## src/rtl/peripherals.sv

```systemverilog
// Shared peripheral types: the push-button bundle and the per-button debounce state.
package peripherals;

    typedef struct packed {
        logic left;
        logic right;
        logic up;
        logic down;
        logic center;
    } buttons_t;

    localparam int unsigned NUM_BUTTONS = $bits(buttons_t);

    typedef enum logic [1:0] {
        RELEASED,
        PRESS_PENDING,
        PRESSED,
        RELEASE_PENDING
    } debounce_state_t;

endpackage

```

## src/rtl/button_debouncer.sv

```systemverilog
// One push-button: synchroniser, debounce FSM and auto-repeat.
// Produces a clean level plus one-cycle press/release pulses.
module button_debouncer
    import peripherals::*;
#(
    parameter int unsigned DEBOUNCE_CYCLES      = 1_000_000,
    parameter int unsigned REPEAT_DELAY_CYCLES  = 50_000_000,
    parameter int unsigned REPEAT_PERIOD_CYCLES = 10_000_000,
    parameter int unsigned SYNC_STAGES          = 2
) (
    input  logic i_clk,
    input  logic i_rst_n,
    input  logic i_raw,
    input  logic i_repeat_enable,
    output logic o_level,
    output logic o_pressed,
    output logic o_released
);

    localparam int unsigned REP_MAX = (REPEAT_DELAY_CYCLES > REPEAT_PERIOD_CYCLES)
                                    ? REPEAT_DELAY_CYCLES : REPEAT_PERIOD_CYCLES;
    localparam int unsigned DEB_W   = $clog2(DEBOUNCE_CYCLES + 1);
    localparam int unsigned REP_W   = $clog2(REP_MAX + 1);

    localparam logic [DEB_W-1:0] DEB_LAST    = DEB_W'(DEBOUNCE_CYCLES - 1);
    localparam logic [REP_W-1:0] DELAY_LAST  = REP_W'(REPEAT_DELAY_CYCLES - 1);
    localparam logic [REP_W-1:0] PERIOD_LAST = REP_W'(REPEAT_PERIOD_CYCLES - 1);
    localparam logic             DEB_SINGLE  = (DEBOUNCE_CYCLES == 1);

    logic [SYNC_STAGES-1:0] r_sync;
    logic                   w_sync;
    debounce_state_t        r_state;
    logic [DEB_W-1:0]       r_deb_cnt;
    logic [REP_W-1:0]       r_rep_cnt;
    logic                   r_repeating;
    logic                   r_level;
    logic                   r_pressed;
    logic                   r_released;
    logic [REP_W-1:0]       w_rep_last;

    // Metastability chain; only the last stage is observed.
    always_ff @(posedge i_clk) begin
        if (!i_rst_n) begin
            r_sync <= '0;
        end else begin
            r_sync <= {r_sync[SYNC_STAGES-2:0], i_raw};
        end
    end

    assign w_sync     = r_sync[SYNC_STAGES-1];
    assign w_rep_last = r_repeating ? PERIOD_LAST : DELAY_LAST;

    always_ff @(posedge i_clk) begin
        if (!i_rst_n) begin
            r_state     <= RELEASED;
            r_deb_cnt   <= '0;
            r_rep_cnt   <= '0;
            r_repeating <= 1'b0;
            r_level     <= 1'b0;
            r_pressed   <= 1'b0;
            r_released  <= 1'b0;
        end else begin
            r_pressed  <= 1'b0;
            r_released <= 1'b0;
            case (r_state)
                RELEASED: begin
                    if (w_sync) begin
                        if (DEB_SINGLE) begin
                            r_state     <= PRESSED;
                            r_level     <= 1'b1;
                            r_pressed   <= 1'b1;
                            r_rep_cnt   <= '0;
                            r_repeating <= 1'b0;
                            r_deb_cnt   <= '0;
                        end else begin
                            r_state   <= PRESS_PENDING;
                            r_deb_cnt <= DEB_W'(1);
                        end
                    end
                end

                PRESS_PENDING: begin
                    if (!w_sync) begin
                        r_state   <= RELEASED;
                        r_deb_cnt <= '0;
                    end else if (r_deb_cnt >= DEB_LAST) begin
                        r_state     <= PRESSED;
                        r_level     <= 1'b1;
                        r_pressed   <= 1'b1;
                        r_rep_cnt   <= '0;
                        r_repeating <= 1'b0;
                        r_deb_cnt   <= '0;
                    end else begin
                        r_deb_cnt <= r_deb_cnt + DEB_W'(1);
                    end
                end

                PRESSED: begin
                    if (!w_sync) begin
                        if (DEB_SINGLE) begin
                            r_state    <= RELEASED;
                            r_level    <= 1'b0;
                            r_released <= 1'b1;
                            r_deb_cnt  <= '0;
                        end else begin
                            r_state   <= RELEASE_PENDING;
                            r_deb_cnt <= DEB_W'(1);
                        end
                    end else if (!i_repeat_enable) begin
                        r_rep_cnt   <= '0;
                        r_repeating <= 1'b0;
                    end else if (r_rep_cnt >= w_rep_last) begin
                        // A pulse already high this cycle defers the repeat so pulses never merge.
                        if (!r_pressed) begin
                            r_pressed   <= 1'b1;
                            r_rep_cnt   <= '0;
                            r_repeating <= 1'b1;
                        end
                    end else begin
                        r_rep_cnt <= r_rep_cnt + REP_W'(1);
                    end
                end

                RELEASE_PENDING: begin
                    if (w_sync) begin
                        r_state     <= PRESSED;
                        r_rep_cnt   <= '0;
                        r_repeating <= 1'b0;
                        r_deb_cnt   <= '0;
                    end else if (r_deb_cnt >= DEB_LAST) begin
                        r_state    <= RELEASED;
                        r_level    <= 1'b0;
                        r_released <= 1'b1;
                        r_deb_cnt  <= '0;
                    end else begin
                        r_deb_cnt <= r_deb_cnt + DEB_W'(1);
                    end
                end

                default: begin
                    r_state <= RELEASED;
                end
            endcase
        end
    end

    assign o_level    = r_level;
    assign o_pressed  = r_pressed;
    assign o_released = r_released;

endmodule

```

## src/rtl/button_conditioner.sv

```systemverilog
// Conditions the five raw push-buttons into clean levels and press/release events
// for peripheral_manager; one independent debouncer per button.
module button_conditioner
    import peripherals::*;
#(
    parameter int unsigned DEBOUNCE_CYCLES      = 1_000_000,
    parameter int unsigned REPEAT_DELAY_CYCLES  = 50_000_000,
    parameter int unsigned REPEAT_PERIOD_CYCLES = 10_000_000,
    parameter int unsigned SYNC_STAGES          = 2
) (
    input  logic     clock_100mhz,
    input  logic     reset,
    input  buttons_t raw_buttons,
    input  logic     repeat_enable,
    output buttons_t buttons_level,
    output buttons_t buttons_pressed,
    output buttons_t buttons_released
);

    logic [NUM_BUTTONS-1:0] w_raw;
    logic [NUM_BUTTONS-1:0] w_level;
    logic [NUM_BUTTONS-1:0] w_pressed;
    logic [NUM_BUTTONS-1:0] w_released;

    assign w_raw = raw_buttons;

    for (genvar g = 0; g < NUM_BUTTONS; g++) begin : g_button
        button_debouncer #(
            .DEBOUNCE_CYCLES      (DEBOUNCE_CYCLES),
            .REPEAT_DELAY_CYCLES  (REPEAT_DELAY_CYCLES),
            .REPEAT_PERIOD_CYCLES (REPEAT_PERIOD_CYCLES),
            .SYNC_STAGES          (SYNC_STAGES)
        ) u_debouncer (
            .i_clk           (clock_100mhz),
            .i_rst_n         (reset),
            .i_raw           (w_raw[g]),
            .i_repeat_enable (repeat_enable),
            .o_level         (w_level[g]),
            .o_pressed       (w_pressed[g]),
            .o_released      (w_released[g])
        );
    end

    assign buttons_level    = buttons_t'(w_level);
    assign buttons_pressed  = buttons_t'(w_pressed);
    assign buttons_released = buttons_t'(w_released);

endmodule

```

## config.mk

```make
export PLATFORM = asap7
export DESIGN_NAME = button_conditioner
export DESIGN_NICKNAME = d
export VERILOG_FILES = /design/src/rtl/peripherals.sv /design/src/rtl/button_debouncer.sv /design/src/rtl/button_conditioner.sv
export SDC_FILE = /design/constraint.sdc
export NUM_CORES = 1
export LEC_CHECK = 0
export BUFFER_PORTS_ARGS = -buffer_cell BUFx4_ASAP7_75t_R
export CORE_MARGIN = 1.2
export CORE_UTILIZATION = 50
export CORNER = TC
export DETAILED_ROUTE_END_ITERATION = 8
export PLACE_DENSITY_LB_ADDON = 0.3
export SLEW_MARGIN = 0
export SYNTH_ARGS = -nofsm -noshare
export SYNTH_HDL_FRONTEND = slang
export SYNTH_HIERARCHICAL = 1
export SYNTH_MINIMUM_KEEP_SIZE = 0
export SYNTH_SLANG_ARGS = --single-unit
export TNS_END_PERCENT = 10
```

## constraint.sdc

```tcl
# times in ps, capacitances in fF
create_clock -name clock_100mhz -period 530 [get_ports clock_100mhz]
set_input_delay 26.5 -clock clock_100mhz [delete_from_list [all_inputs] [get_ports clock_100mhz]]
set_output_delay 26.5 -clock clock_100mhz [all_outputs]
set_load 3 [all_outputs]
```

==> results of run 1 <==
-- final cells by class --
| type | instances | area [um^2] |
|---|---|---|
| Tap cell | 156 | 4.55 |
| Fill cell | 2298 | 210 |
| Timing Repair Buffer | 56 | 4.97 |
| Sequential cell | 270 | 78.7 |
| Multi-Input combinational cell | 1280 | 131 |
| Clock buffer | 60 | 8.49 |
| Inverter | 209 | 9.14 |
-- critical path: cells and delay by family, from the launching register on --
kind | cells | cell delay (ps)
buffers and inverters | 1 | 53
flip-flops | 1 | 75
AO/OA/AOI/OAI | 3 | 142
AND/OR/NAND/NOR | 4 | 162
-- metrics by stage --
| step | total power, mW | area (um^2) |
|---|---|---|
| floorplan | 0.661 | 227 |
| global placement | 0.664 | 227 |
| detailed placement | 0.664 | 227 |
| CTS | 1.16 | 237 |
| global route | 1.18 | 237 |
| finish | 1.15 | 237 |
-- report_power, final --
group / internal [mW] / total [mW] / switching [mW] / leakage [nW]
logic: 0.0126 / 0.0352 / 0.0224 / 149
clock network: 0.289 / 0.505 / 0.216 / 10.9
registers: 0.608 / 0.612 / 0.00410 / 59.1
-- how the worst max path moves through the flow --
| stage | slack [ps] | cells past startpoint | to |
|---|---|---|---|
| 2_1_floorplan | 127 | 7 | g_button[0].u_debouncer/r_deb_cnt[19] |
| 3_3_place_gp | 86 | 8 | g_button[0].u_debouncer/r_rep_cnt[11] |
| 3_5_place_dp | 82 | 8 | g_button[0].u_debouncer/r_rep_cnt[13] |
| 4_1_cts | 83 | 8 | g_button[0].u_debouncer/r_rep_cnt[10] |
| 5_1_grt | 66 | 8 | g_button[0].u_debouncer/r_rep_cnt[13] |
| 6_report | 78 | 8 | g_button[0].u_debouncer/r_rep_cnt[13] |
-- synthesized netlist by cell type, types with 22 or more instances --
| cell | number |
|---|---|
| AND2x2 | 83 |
| AND3x1 | 150 |
| AND5x1 | 34 |
| AO21x1 | 142 |
| AO221x1 | 22 |
| AO32x1 | 33 |
| AOI21x1 | 25 |
| BUFx2 | 99 |
| DFFHQNx1 | 270 |
| INVx1 | 209 |
| NAND2x1 | 66 |
| NOR2x1 | 73 |
| NOR3x1 | 30 |
| OA211x2 | 85 |
| OA21x2 | 70 |
| OAI21x1 | 96 |
| OR2x2 | 47 |
| OR3x1 | 153 |
| OR4x1 | 49 |
| OR5x1 | 40 |
-- cell usage in the layout (no fill, tap or decap), types with 30 or more instances in the layout --
cell type / instances
NOR2x1: 73
OA211x2: 85
INVx1: 209
OR3x1: 153
AND2x2: 83
BUFx8: 32
AO32x1: 33
AND3x1: 150
OR4x1: 49
OR5x1: 40
OAI21x1: 96
NOR3x1: 30
BUFx2: 30
NAND2x1: 66
AO21x1: 142
OR2x2: 47
DFFHQNx1: 270
OA21x2: 70
AND5x1: 34
-- sequential cells by signal, summed over array words and instances (netlist names) --
register	flops
g_button.u_debouncer/o_released	5
g_button.u_debouncer/r_sync	10
g_button.u_debouncer/r_rep_cnt	130
g_button.u_debouncer/o_level	5
g_button.u_debouncer/r_repeating	5
g_button.u_debouncer/r_state	10
g_button.u_debouncer/o_pressed	5
g_button.u_debouncer/r_deb_cnt	100
-- routing by layer --
metal / vias to the layer above / part of all wire (%) / routed length (um) / GRT usage (%)
M3: 696 / 49 / 1980 / 17.1
M1: 6705 / - / - / -
M6: 0 / 0 / 0 / 0
M4: 71 / 6.9 / 276 / 1.55
M2: 8994 / 42 / 1670 / 20.7
M5: 0 / 1.9 / 78 / 1.72
M7: - / 0 / 0 / 0
-- cell families (layout without fill, tap and decap cells) --
family,after synthesis,after routing
compound gates,498,498
simple gates,753,753
xor+xnor,23,23
buf+inv,312,325
fa+ha+maj,6,6
flops,270,270
==> metrics.yaml, run 1 <==
synth_xor_area_share_pct: 1.62
postCtsSetupBuffers: 0
hp-start: "raw_buttons[0]"
synth.area.top_cells: "DFFHQNx1, OR3x1, AND3x1"
grt_usage_pct: 8.44
syn_to_final_growth_pct: 4.49
hold_violations: 0
core-area_um2: 447
grt.overflow.total: 0
fmax_mhz: 2210
dp_hpwl_um: 2730
ctsHoldBuffers: 18
setup-tns-final_ps: 0
fin_skew_ps: 7.36
wl_per_cell_um: 1.97
yosysTopAreaCell: "DFFHQNx1"
rr_worst_depth: 8
gp_congestion: 0.555
cts_htree_levels: 2
synthArstFlopShare_pct: 0
die_w_um: 23.7
synth_compound_area_share_pct: 24.4
fin_crit_sh_pct: 85.3
nets: 1860
rows: 78
peakVddDrop_v: 0.00248
power_density_nw_per_um2: 4850
tritoncts: "built"
layout_setup_ws_ps: 78.1
fp.dieH_um: 23.7
clk_pin_slew_ps: 14
routed_wl_um: 4000
ys_ff_latch: 270
min_delay_path_depth: 5
cts_made_buffers: 35
grt_pass1_wl_um: 6730
final_antenna_net_count: 0
finalMaxSlewViolations: 0
worstSetupEndpointType: "register"
r2r_end: "g_button[0].u_debouncer/r_rep_cnt[13]"
syn_nets: 1870
grt_pass1_vias: 15096
rr_startpoint: "g_button[0].u_debouncer/r_deb_cnt[0]"
crit_start: "g_button[0].u_debouncer/r_deb_cnt[0]"
synth_seq_area_share_pct: 34.7
synthCells: 1862
port-buffer-count: 22
cts-resized-gates: 0
rsz0062_at_grt: "no"
clk_latency_ps: 97
synth-adder-area-share_pct: 0.347
hold_path.class: "input port to register"
avgViaCountPerCell: 8.11
yosys.area_share.simple_pct: 31.5
cts.path.max_buffers: 3
tightestPinTransition_ps: 182
ys_types: 34
leakage_nw: 219
drc_errors: 0
max_slew_margin_pct: 43.0
path_cells: "OR4x1, OR3x1, OR5x1, AO32x1, AOI21x1, BUFx3, AO21x1, AND3x1"
r2r_setup_slack_ps: 78
syn_area_um2: 227
yosysWarnings: 37
fin_util_pct: 53.1
crit_type: "register to register"
dieArea_um2: 562
drive_gt1_share_pct: 23.7
layoutNonFillerInstCount: 2031
path_max_fanout: 23
startpoint_type: "register"
crit_arrival_ps: 532
firstDrtPassIters: 4
cp_slowest_stage_delay_ps: 87
dr.first_iter.drc_count: 458
cts.sinks: 270
cap_violations: 0
vias: 16466
dp_cells: 1950
ys.flop_type: "DFFHQNx1"
status: "finished, final reports clean"
dp_slack_ps: 81.9
synth_comb_area_leader: "simple AND/OR/NAND/NOR gates"
n_antenna_cell: 0
worstHoldEndpoint: "g_button[0].u_debouncer/r_sync[0]"
whs_ps: 9.87
critPathRequiredTime_ps: 610
cts_root_buffer: "BUFx4"
avgSynthCellArea_um2: 0.122
setup-violations-final: 0
finalCriticalPeriod_ps: 452
grt_max_degree: 60
num_io_pins: 23
critPathSlowestCell: "AOI21x1"
synth.top_cell.area_share_pct: 34.7
initial_utilization_pct: 50.8
Note: power is estimated with default switching activity, not from simulation.
==> run 2, diff against run 1 <==
CTS_BUF_LIST = BUFx8_ASAP7_75t_R   (was not set)
==> metrics.yaml, run 2 (synthesized netlist as in run 1, its figures left out) <==
status: "finished, final reports clean"
dieArea_um2: 562  # unchanged
drive_gt1_share_pct: 22.8  # -0.85 points
crit_buf_inv: 1  # unchanged
die_w_um: 23.7  # unchanged
dp_hpwl_um: 2730  # unchanged
syn_to_final_growth_pct: 4.52  # about the same
hold_violations: 0  # unchanged
grt_max_degree: 60  # unchanged
hold_path.class: "input port to register"
path_cells: "OR4x1, OR3x1, OR5x1, AO32x1, AOI21x1, BUFx3, AO21x1, AND3x1"
setup-violations-final: 0  # unchanged
vias: 16414  # -0.32%
peakVddDrop_v: 0.00283  # +14%
largest_registers: "g_button.u_debouncer/r_rep_cnt x130, g_button.u_debouncer/r_deb_cnt x100"
avgViaCountPerCell: 8.12  # +0.13%
ctsHoldBuffers: 11  # -7
hp-start: "raw_buttons[1]"
port-buffer-count: 22  # unchanged
setup-tns-final_ps: 0  # unchanged
clkPwrFrac_pct: 45.4  # +1.6 points
finalCriticalPeriod_ps: 452  # -0.296 ps
grt.overflow.total: 0  # unchanged
tightestPinTransition_ps: 184  # +1.23 ps
grt_pass1_vias: 15079  # -0.11%
critical_path.top_delay_family: "simple AND/OR/NAND/NOR gates"
critPathRequiredTime_ps: 597  # -13 ps
layout_setup_ws_ps: 78.4  # +0.296 ps
largest-register: "g_button.u_debouncer/r_rep_cnt"
gp_congestion: 0.555  # unchanged
rsz0062_at_grt: "no"
n_fill_cell: 2290  # -0.35%
startpoint_type: "register"
n_antenna_cell: 0  # unchanged
grt_pass1_wl_um: 6700  # -0.36%
power_frac_seq_pct: 51.8  # -1.3 points
final_common_cell: "DFFHQNx1"
fin_crit_sh_pct: 85.2  # about the same
fin_skew_ps: 4.98  # -2.39 ps
cts.sinks: 270  # unchanged
postCtsSetupBuffers: 0  # unchanged
leakage_nw: 220  # +0.28%
cp_slowest_stage_delay_ps: 87  # about the same
p_int_mw: 0.941  # +3.4%
crit_type: "register to register"
firstDrtPassIters: 4  # unchanged
crit_start: "g_button[0].u_debouncer/r_deb_cnt[0]"
core-area_um2: 447  # unchanged
routed_wl_um: 4010  # +0.22%
crit_arrival_ps: 519  # -13 ps
total_power_mw: 1.18  # +2.7%
grt_usage_pct: 8.41  # -0.026 points
cts-resized-gates: 0  # unchanged
max_slew_margin_pct: 42.6  # -0.38 points
final_antenna_net_count: 0  # unchanged
wl_per_cell_um: 1.98  # +0.67%
rr_startpoint: "g_button[0].u_debouncer/r_deb_cnt[0]"
initial_utilization_pct: 50.8  # unchanged
dr.first_iter.drc_count: 480  # +4.8%
drc_errors: 0  # unchanged
clk_pin_slew_ps: 15  # about the same
largest_register_ffs: 130  # unchanged
finalMaxSlewViolations: 0  # unchanged
nets: 1851  # -0.48%
num_io_pins: 23  # unchanged
cts_root_buffer: "BUFx8"
path_max_fanout: 23  # unchanged
cap_violations: 0  # unchanged
critPathSlowestCell: "AOI21x1"
p_switching_mw: 0.242  # -0.18%
cts_made_buffers: 35  # unchanged
fmax_mhz: 2210  # about the same
cts_htree_levels: 2  # unchanged
tritoncts: "built"
worstSetupEndpointType: "register"
cts.path.max_buffers: 3  # unchanged
fp.dieH_um: 23.7  # unchanged
dp_slack_ps: 81.9  # unchanged
p_comb_share_pct: 2.9  # -0.2 points
switching_share_pct: 20.5  # -0.58 points
rows: 78  # unchanged
power_density_nw_per_um2: 4980  # +2.6%
clk_latency_ps: 82  # -16 ps
layout_common_cells: "DFFHQNx1, INVx1, OR3x1"
[run 2: cell types whose count changed in the layout (fill, tap and decap cells not counted), sizes merged]
cell / delta
BUF: -19
INV: +10
[run 2: layer usage]
metal  part of all wire, %  global-route usage [%]  up-vias  wire (um)
M7                       0                       0        -          0
M3                      49                    17.0      663       1980
M4                     6.6                    1.45       69        266
M2                      42                    20.6     8995       1690
M1                       -                       -     6687          -
M6                       0                       0        0          0
M5                     2.0                    1.78        0         79
[run 2: per-stage QoR]
step / instance area [um^2] / util, % / hold WS [ps] / instances
after CTS: 237 / 53.1 / 0.346 / 2021
after global placement: 227 / 50.9 / 49.8 / 1950
final: 237 / 53.1 / 5.16 / 2022
after floorplan: 227 / - / 32.5 / 1862
after global routing: 237 / 53.1 / 0.460 / 2022
after detailed placement: 227 / 50.9 / 49.8 / 1950
[run 2: area by class of cell]
type	count	area (um^2)	area share [%]
clock buffers	50	8.75	3.68
clock inverters	10	0.452	0.190
inverters	209	9.14	3.85
multi-input cells	1280	131	55.4
flip-flops and latches	270	78.7	33.2
well taps	156	4.55	1.92
repair buffers	47	4.32	1.82
[run 2: path summary, 6_finish.rpt]
path,end,slack (ps),cells past startpoint
setup / recovery,g_button[0].u_debouncer/r_rep_cnt[13],78,8
setup reg to reg,g_button[0].u_debouncer/r_rep_cnt[13],78,8
hold / removal,g_button[1].u_debouncer/r_sync[0],5,4
hold reg to reg,g_button[4].u_debouncer/r_sync[1],49,1
[run 2: power groups by stage]
stage	sequential (mW)	clock [mW]	combinational, mW
floorplan	0.629	0	0.0319
global placement	0.631	0	0.0326
detailed placement	0.631	0	0.0326
CTS	0.612	0.545	0.0341
global route	0.611	0.566	0.0359
finish	0.612	0.537	0.0341
[run 2: worst register-to-register path: stages (launching register included)]
cell      delay [ps]
DFFHQNx1          75
OR4x1             48
OR3x1             44
OR5x1             49
AO32x1            35
AOI21x1           87
BUFx3             55
AO21x1            22
AND3x1            24
==> run 3, diff against run 2 <==
==> constraint.sdc (replaced) <==
# times in ps, capacitances in fF
create_clock -name clock_100mhz -period 530 [get_ports clock_100mhz]
set_input_delay 53 -clock clock_100mhz [delete_from_list [all_inputs] [get_ports clock_100mhz]]
set_output_delay 53 -clock clock_100mhz [all_outputs]
set_load 3 [all_outputs]
==> metrics.yaml, run 3 (synthesized netlist as in run 1, its figures left out) <==
status: "finished, final reports clean"
cts_made_buffers: 35  # unchanged
die_w_um: 23.7  # unchanged
num_io_pins: 23  # unchanged
postCtsSetupBuffers: 0  # unchanged
power_density_nw_per_um2: 4780  # -4.0%
setup-violations-final: 0  # unchanged
m4WireLength_um: 256  # -3.8%
port-buffer-count: 22  # unchanged
fp.dieH_um: 23.7  # unchanged
clk_pin_slew_ps: 14  # about the same
n_antenna_cell: 0  # unchanged
path_max_fanout: 22  # -4.3%
wl_m3_um: 1970  # -0.40%
critical_path.top_delay_family: "simple AND/OR/NAND/NOR gates"
cts_htree_levels: 2  # unchanged
setup-tns-final_ps: 0  # unchanged
crit_buf_inv: 1  # unchanged
path_cells: "OR4x1, OR3x1, OR5x1, AO32x1, AOI21x1, BUFx3, AO21x1, AND3x1"
crit_arrival_ps: 514  # -4 ps
final_common_cell: "DFFHQNx1"
core-area_um2: 447  # unchanged
cts-resized-gates: 0  # unchanged
rows: 78  # unchanged
largest_registers: "g_button.u_debouncer/r_rep_cnt x130, g_button.u_debouncer/r_deb_cnt x100"
drt-m2-wl_um: 1670  # -0.89%
cap_violations: 0  # unchanged
grt_pass1_wl_um: 6620  # -1.2%
initial_utilization_pct: 50.8  # unchanged
layout_common_cells: "DFFHQNx1, INVx1, OR3x1"
critPathRequiredTime_ps: 597  # about the same
finalCriticalPeriod_ps: 448  # -4.08 ps
cp_slowest_stage_delay_ps: 80  # -7 ps
grt.overflow.total: 0  # unchanged
syn_to_final_growth_pct: 3.64
final_antenna_net_count: 0  # unchanged
max_slew_margin_pct: 46.9  # +4.3 points
firstDrtPassIters: 4  # unchanged
largest-register: "g_button.u_debouncer/r_rep_cnt"
worstSetupEndpointType: "register"
startpoint_type: "register"
crit_type: "register to register"
tritoncts: "built"
grt_max_degree: 64  # +6.7%
leakage_nw: 218  # -1.1%
vias: 16575  # +0.98%
fin_crit_sh_pct: 84.4  # -0.77 points
gp_congestion: 0.558  # +0.54%
routed_wl_um: 3980  # -0.75%
drive_gt1_share_pct: 22.2  # -0.61 points
clk_latency_ps: 83  # about the same
fmax_mhz: 2230  # +0.91%
dieArea_um2: 562  # unchanged
hold_violations: 0  # unchanged
wl_per_cell_um: 1.99  # about the same
dp_cells: 1950  # unchanged
tightestPinTransition_ps: 170  # -13.7 ps
dp_hpwl_um: 2710  # -0.69%
peakVddDrop_v: 0.00254  # -10%
largest_register_ffs: 130  # unchanged
fin_skew_ps: 5.92  # +0.939 ps
dr.first_iter.drc_count: 491  # +2.3%
grt_usage_pct: 8.31  # -0.10 points
hold_path.class: "input port to register"
critPathSlowestCell: "AOI21x1"
layoutNonFillerInstCount: 2006  # -0.79%
cts.path.max_buffers: 3  # unchanged
nets: 1844  # -0.38%
avgViaCountPerCell: 8.26  # +1.8%
finalMaxSlewViolations: 0  # unchanged
cts.sinks: 270  # unchanged
drc_errors: 0  # unchanged
n_fill_cell: 2265  # -1.1%
grt_pass1_vias: 15002  # -0.51%
rsz0062_at_grt: "no"
cts_root_buffer: "BUFx8"
[run 3: cell count changes in the layout (fill, tap and decap cells not counted)]
cell	previous run	this run
BUFx2	12	5
BUFx3	12	13
BUFx6f	1	0
BUFx8	50	42
INVx1	218	217
INVx2	1	0
INVx3	0	1
[run 3: area by class of cell]
class	count	area, um^2	share of cell area, %
multi-input combinational	1280	131	55.9
sequential	270	78.7	33.4
tap	156	4.55	1.93
clock buffer	42	7.35	3.12
timing repair buffer	40	3.75	1.59
clock inverter	9	0.423	0.180
inverter	209	9.14	3.88
[run 3: worst min-delay path: cells and delay by family]
| family | cells | cell delay [ps] |
|---|---|---|
| buffers and inverters | 2 | 38 |
| AND/OR/NAND/NOR | 1 | 18 |
[run 3: report_power, final]
part | leakage [nW] | total [mW] | switching [mW] | internal [mW]
combinational | 148 | 0.0333 | 0.0221 | 0.0111
sequential | 59.1 | 0.613 | 0.00410 | 0.608
clock | 10.3 | 0.480 | 0.210 | 0.271
total | 218 | 1.13 | 0.236 | 0.890
[run 3: final timing paths]
| kind | endpoint | from | slack, ps | depth (start not counted) |
|---|---|---|---|---|
| worst min-delay path | g_button[4].u_debouncer/r_sync[0] | raw_buttons[4] | 15 | 3 |
| worst max-delay path | g_button[0].u_debouncer/r_rep_cnt[14] | g_button[0].u_debouncer/r_deb_cnt[0] | 82 | 8 |
| worst min register to register | g_button[1].u_debouncer/r_sync[1] | g_button[1].u_debouncer/r_sync[0] | 50 | 1 |
| worst max register to register | g_button[0].u_debouncer/r_rep_cnt[14] | g_button[0].u_debouncer/r_deb_cnt[0] | 82 | 8 |
[run 3: routing by layer]
layer  global-route usage [%]  vias up  part of all wire (%)
M7                          0        -                     0
M6                          0        0                     0
M5                       1.73        0                   2.0
M4                       1.39       67                   6.4
M3                       16.9      691                    49
M2                       20.4     9153                    42
M1                          -     6664                     -
[run 3: through the flow]
step	util (%)	worst slack (ps)	hold WS [ps]	power (mW)	cell area, um^2
finish	52.7	82.5	14.5	1.13	235
CTS	52.7	86.2	10.1	1.13	235
global route	52.7	69.9	8.73	1.16	235
detailed placement	50.9	85.9	49.5	0.664	227
global placement	50.9	87.3	49.6	0.663	227
floorplan	-	127	48.9	0.661	227
[run 3: what timing repair did]
| item | CTS | global route |
|---|---|---|
| hold buffers | 5 | 0 |
| endpoints found under the hold margin | 5 | 0 |
| endpoints found under the setup margin | 0 | 0 |
